## src/rtl/firewall_pkg.sv

```systemverilog
// Shared types and widths for the firewall enforcement blocks.
package firewall_pkg;

  localparam int WORD_W     = 32;
  localparam int DROP_CNT_W = 16;
  localparam int TIMER_W    = 16;
  localparam int STRIKE_W   = 3;

  typedef enum logic [1:0] {
    ST_PASS     = 2'd0,
    ST_ALERT    = 2'd1,
    ST_BLOCK    = 2'd2,
    ST_COOLDOWN = 2'd3
  } gate_state_t;

  // Terminal count for a timer that runs for n cycles (counts n-1 down to 0).
  function automatic logic [TIMER_W-1:0] cycles_to_tc(input int unsigned n);
    return TIMER_W'(n - 1);
  endfunction

endpackage

```

## src/rtl/sat_counter.sv

```systemverilog
// Saturating up-counter used for firewall statistics.
module sat_counter #(
  parameter int W = 16
) (
  input  logic         clk,
  input  logic         rst,
  input  logic         inc,
  input  logic         clr,
  output logic [W-1:0] value,
  output logic         at_max
);

  assign at_max = &value;

  // Count up on inc, hold at all-ones, clear takes priority.
  always_ff @(posedge clk or posedge rst) begin
    if (rst) begin
      value <= '0;
    end else if (clr) begin
      value <= '0;
    end else if (inc && !at_max) begin
      value <= value + 1'b1;
    end
  end

endmodule

```

## src/rtl/threat_response_gate.sv

```systemverilog
// Enforcement gate: forwards clean words, drops flagged ones, escalates to a
// timed BLOCK that sinks traffic, then a probation COOLDOWN.
//
//  state    | meaning
//  ---------+-----------------------------------------------------------
//  PASS     | no strikes, words forwarded
//  ALERT    | 1..LIMIT-1 strikes, clean cycles decay strikes over time
//  BLOCK    | all input sunk and counted as dropped, timer runs down
//  COOLDOWN | strikes cleared, any flagged word re-enters BLOCK
module threat_response_gate
  import firewall_pkg::*;
#(
  parameter int unsigned STRIKE_LIMIT    = 3,
  parameter int unsigned DECAY_CYCLES    = 16,
  parameter int unsigned BLOCK_CYCLES    = 32,
  parameter int unsigned COOLDOWN_CYCLES = 64
) (
  input  logic                  clk,
  input  logic                  rst,
  input  logic [WORD_W-1:0]     in_data,
  input  logic                  in_valid,
  output logic                  in_ready,
  input  logic                  viol_sig,
  input  logic                  viol_rep,
  output logic [WORD_W-1:0]     out_data,
  output logic                  out_valid,
  input  logic                  out_ready,
  output logic [1:0]            state,
  output logic [STRIKE_W-1:0]   strikes,
  output logic                  block_irq,
  output logic [DROP_CNT_W-1:0] drop_count
);

  localparam logic [STRIKE_W-1:0] STRIKE_LIM  = STRIKE_W'(STRIKE_LIMIT);
  localparam logic [TIMER_W-1:0]  DECAY_TC    = cycles_to_tc(DECAY_CYCLES);
  localparam logic [TIMER_W-1:0]  BLOCK_TC    = cycles_to_tc(BLOCK_CYCLES);
  localparam logic [TIMER_W-1:0]  COOLDOWN_TC = cycles_to_tc(COOLDOWN_CYCLES);

  gate_state_t          state_q, state_d;
  logic [STRIKE_W-1:0]  strikes_q, strikes_d, strikes_inc;
  logic [TIMER_W-1:0]   timer_q, timer_d;
  logic                 irq_q, irq_d;

  logic accept;
  logic flagged;
  logic fwd;
  logic drop;
  logic drop_at_max;

  // State, strike count, timer and interrupt pulse register.
  always_ff @(posedge clk or posedge rst) begin
    if (rst) begin
      state_q   <= ST_PASS;
      strikes_q <= '0;
      timer_q   <= '0;
      irq_q     <= 1'b0;
    end else begin
      state_q   <= state_d;
      strikes_q <= strikes_d;
      timer_q   <= timer_d;
      irq_q     <= irq_d;
    end
  end

  // Next-state, strike and timer logic. A flagged word always wins over decay
  // or timer expiry in the same cycle.
  always_comb begin
    state_d     = state_q;
    strikes_d   = strikes_q;
    timer_d     = timer_q;
    irq_d       = 1'b0;
    strikes_inc = strikes_q + 3'd1;
    case (state_q)
      ST_PASS, ST_ALERT: begin
        if (flagged) begin
          strikes_d = strikes_inc;
          if (strikes_inc == STRIKE_LIM) begin
            state_d = ST_BLOCK;
            timer_d = BLOCK_TC;
            irq_d   = 1'b1;
          end else begin
            state_d = ST_ALERT;
            timer_d = '0;
          end
        end else if (state_q == ST_ALERT) begin
          if (timer_q == DECAY_TC) begin
            strikes_d = strikes_q - 3'd1;
            timer_d   = '0;
            if (strikes_q == 3'd1) state_d = ST_PASS;
          end else begin
            timer_d = timer_q + 1'b1;
          end
        end
      end
      ST_BLOCK: begin
        if (flagged) begin
          timer_d = BLOCK_TC;
        end else if (timer_q == '0) begin
          state_d   = ST_COOLDOWN;
          strikes_d = '0;
          timer_d   = COOLDOWN_TC;
        end else begin
          timer_d = timer_q - 1'b1;
        end
      end
      ST_COOLDOWN: begin
        if (flagged) begin
          state_d = ST_BLOCK;
          timer_d = BLOCK_TC;
          irq_d   = 1'b1;
        end else if (timer_q == '0) begin
          state_d = ST_PASS;
        end else begin
          timer_d = timer_q - 1'b1;
        end
      end
      default: begin
        state_d = ST_PASS;
      end
    endcase
  end

  // Handshake decode and status outputs; BLOCK sinks input unconditionally.
  always_comb begin
    in_ready  = (state_q == ST_BLOCK) || !out_valid || out_ready;
    accept    = in_valid && in_ready;
    flagged   = accept && (viol_sig || viol_rep);
    fwd       = accept && !flagged && (state_q != ST_BLOCK);
    drop      = flagged || (accept && (state_q == ST_BLOCK));
    state     = state_q;
    strikes   = strikes_q;
    block_irq = irq_q;
  end

  // One-deep output register; a held word keeps draining even inside BLOCK.
  always_ff @(posedge clk or posedge rst) begin
    if (rst) begin
      out_data  <= '0;
      out_valid <= 1'b0;
    end else if (fwd) begin
      out_data  <= in_data;
      out_valid <= 1'b1;
    end else if (out_ready) begin
      out_valid <= 1'b0;
    end
  end

  sat_counter #(
    .W (DROP_CNT_W)
  ) u_drop_cnt (
    .clk    (clk),
    .rst    (rst),
    .inc    (drop),
    .clr    (1'b0),
    .value  (drop_count),
    .at_max (drop_at_max)
  );

endmodule

```

## config.mk

```make
export PLATFORM = asap7
export DESIGN_NAME = threat_response_gate
export DESIGN_NICKNAME = d
export VERILOG_FILES = /design/src/rtl/firewall_pkg.sv /design/src/rtl/sat_counter.sv /design/src/rtl/threat_response_gate.sv
export SDC_FILE = /design/constraint.sdc
export NUM_CORES = 1
export LEC_CHECK = 0
export BUFFER_PORTS_ARGS = -buffer_cell BUFx3_ASAP7_75t_R
export CORE_ASPECT_RATIO = 1.25
export CORE_MARGIN = 1
export CORE_UTILIZATION = 50
export CORNER = BC
export CTS_BUF_LIST = BUFx4_ASAP7_75t_R BUFx8_ASAP7_75t_R BUFx16f_ASAP7_75t_R
export DETAILED_ROUTE_END_ITERATION = 8
export GPL_TIMING_DRIVEN = 0
export PLACE_DENSITY = 0.85
export RECOVER_POWER = 100
export SETUP_SLACK_MARGIN = 2.0
export SYNTH_ARGS = -nofsm -noshare
export SYNTH_HDL_FRONTEND = slang
export SYNTH_SLANG_ARGS = --single-unit
```

## constraint.sdc

```tcl
# times in ps, capacitances in fF
create_clock -name clk -period 666 [get_ports clk]
set_clock_uncertainty 15 [all_clocks]
set_input_delay 66.6 -clock clk [delete_from_list [all_inputs] [get_ports clk]]
set_output_delay 66.6 -clock clk [all_outputs]
set_load 2 [all_outputs]
```

==> impl_metrics.ini <==
[detailed_routing]
vias_per_cell = 6.50
wl_per_cell_um = 1.80
drt_iter0_markers = 112
drc = 0
detail_route.first_pass.iterations = 3
wl_m3_um = 658
num_vias = 4680
ant_nets = 0
m2Wirelength_um = 444
m4WireLength_um = 149
postRouteWirelength_mm = 1.29

[placed_design]
numPlacedInstances = 704
hpwl_um = 996
port_buffers = 93
pre_cts_ws_ps = 405
place_congestion = 0.545

[sta]
worst_pin_slew_ps = 178
hold_slack_ps = 14.9
max_freq_ghz = 3.30
slew_headroom_pct = 44.3
finalSetupViolCount = 0
tns_ps = 0
hold_viol = 0
post-route-period-util_pct = 45.5
rsz0062_at_grt = false
final.setup.worst_slack_ps = 363
period_needed_ps = 303
slew_violations = 0

[clock_network]
htree_levels = 3
clk_pin_slew_ps = 19
cts_tree = built
cts_hold_buf = 0
cts_buffer_depth = 2
cts_root_buf = BUFx4
clk_latency_ps = 48
cts_buffers = 9
postCtsSetupRepairBufs = 0
clock_sinks = 71
cts-resized-gates = 0

[yosys]
synth_top_cell_by_area = DFFASRHQNx1
synth-seq-area-share_pct = 43.8
synthXorXnorAreaFrac_pct = 4.01
synth_area_leaders = DFFASRHQNx1, OA21x2, INVx1
yosys_warnings = 1
ys_ff_latch = 71
synth_comb_area_leader = compound AO/OA/AOI/OAI gates
synth-compound-area-share_pct = 21.6
syn-instance-count = 450
synth.distinct_cells = 42
syn-cell-area_um2 = 61.5
yosys.area.top_type_share_pct = 43.8
syn_area_per_cell_um2 = 0.137
yosys.area_share.simple_pct = 21.1
synthAdderAreaFrac_pct = 0

[critical_path]
crit_slowest_cell = DFFASRHQNx1
r2r-start = state[0]$_DFFE_PP0P_
worstPathArrival_ps = 221
path_max_fanout = 9
r2r_setup_slack_ps = 386
path_class = reg -> out
timing.rr.end = out_data[22]$_DFFE_PP0P_
end_kind = primary output
cp.required_ps = 584
max_stage_delay_ps = 40
cp-endpoint = in_ready
crit_path_start = state[0]$_DFFE_PP0P_
reg2regPathDepth = 8
path_cells = BUFx2 -> INVx1 -> OA21x2 -> INVx1 -> BUFx2
crit_path_start_kind = flip-flop

[layout]
final_cells = 720
layout_commonest_cell = INVx1
fillCellCount = 667
syn2layout_area_growth_pct = 23.4
diodes = 0
final_cell_mix = INVx1, BUFx2, DFFASRHQNx1, TIEHIx1, OA21x2
layout.nets = 663
drive_above_1_share_pct = 35.1

[floorplan]
initial_core_util_pct = 51.2
dieArea_um2 = 172
core_area_um2 = 120
rows = 45
ios = 94
dieWidth_um = 11.9
dieHeight_um = 14.4

[power]
leakagePower_uw = 0.0387
ir_drop_v = 0.00407
power_density_mw_per_mm2 = 12100

[global_routing]
grt_use_total_pct = 9.30
grt_pass1_vias = 4350
grt_pass1_wl_mm = 2.09
grt_max_degree = 45
overflow = 0

[hold_path]
hold_path.class = in -> reg
worstHoldStart = in_data[0]

[job]
drv_cap = 0

[run_status]
status = complete, no violations
[per-stage QoR]
step	power, µW	util [%]	instance area [µm²]
4_1_cts	946	64.3	77.2
6_report	918	63.2	75.9
5_1_grt	949	63.2	75.9
2_1_floorplan	707	-	64.6
3_3_place_gp	834	62.7	75.3
3_5_place_dp	843	63.0	75.7
[synthesized netlist by cell type]
library cell,n
AO33x2,1
AND5x1,2
OR4x1,8
BUFx3,12
AO211x2,1
AO32x1,7
AOI22x1,2
OR3x2,2
BUFx6f,3
AND2x2,12
NAND2x1,39
NAND3x1,1
AO21x1,26
OA211x2,4
OR4x2,2
AO221x1,8
AND4x2,4
AO22x2,1
OAI21x1,14
INVx4,1
AND4x1,7
OR3x1,16
OR2x2,3
AOI211x1,2
BUFx4f,1
AOI21x1,6
TIEHIx1,1
NOR3x1,2
OA21x2,44
AND3x1,19
XNOR2x1,4
INVx2,1
AO21x2,2
DFFASRHQNx1,71
AO22x1,3
OR2x4,1
NOR2x1,16
BUFx2,8
XNOR2x2,11
AND5x2,1
OR5x1,2
INVx1,79
[routing by layer]
| layer | vias up | part of all wire (%) | GRT usage [%] |
|---|---|---|---|
| M2 | 2537 | 34 | 21.2 |
| M4 | 48 | 12 | 2.60 |
| M5 | 0 | 3.1 | 2.99 |
| M1 | 1784 | - | - |
| M7 | - | 0 | 0 |
| M6 | 0 | 0 | 0 |
| M3 | 311 | 51 | 18.7 |
[worst min path at each step]
stage / to / slack (ps) / cells after the start
finish: out_data[0]$_DFFE_PP0P_ / 15 / 2
global route: out_data[24]$_DFFE_PP0P_ / 13 / 2
CTS: out_data[7]$_DFFE_PP0P_ / 14 / 2
detailed placement: u_drop_cnt.value[15]$_DFFE_PP0P_ / 26 / 1
global placement: u_drop_cnt.value[15]$_DFFE_PP0P_ / 25 / 1
floorplan: u_drop_cnt.value[15]$_DFFE_PP0P_ / 23 / 1
[where the power goes]
part | leakage [µW] | total (µW) | switching (µW) | internal [µW]
clock | 0.00115 | 105 | 63.2 | 41.6
combinational | 0.0291 | 495 | 247 | 248
sequential | 0.00841 | 318 | 60.2 | 258
[critical path: cells and delay by family, from the launching register on]
family / cells / cell delay [ps]
compound gates: 1 / 30
flops: 1 / 40
buf+inv: 4 / 100
[cell type report]
class	count	area (µm²)	area share, %
inverter	81	3.54	4.67
multi-input combinational	273	28.7	37.8
buffer	24	2.04	2.69
clock buffer	10	1.02	1.34
timing repair buffer	94	7.39	9.74
tap	90	2.62	3.46
tie	71	3.11	4.09
sequential	71	26.9	35.5
clock inverter	6	0.525	0.692
[cell families after synthesis]
logic type,after synthesis
other,1
AOI/OAI and AO/OA,121
buffers and inverters,105
xor gates and xnor gates,15
DFF,71
and+or+nand+nor,137
[flip-flops by register name, indices dropped and copies added (netlist names)]
signal,count
out_valid,1
state,2
out_data,32
u_drop_cnt.value,16
timer_q,16
block_irq,1
strikes,3
(Power assumes the default switching activity.)
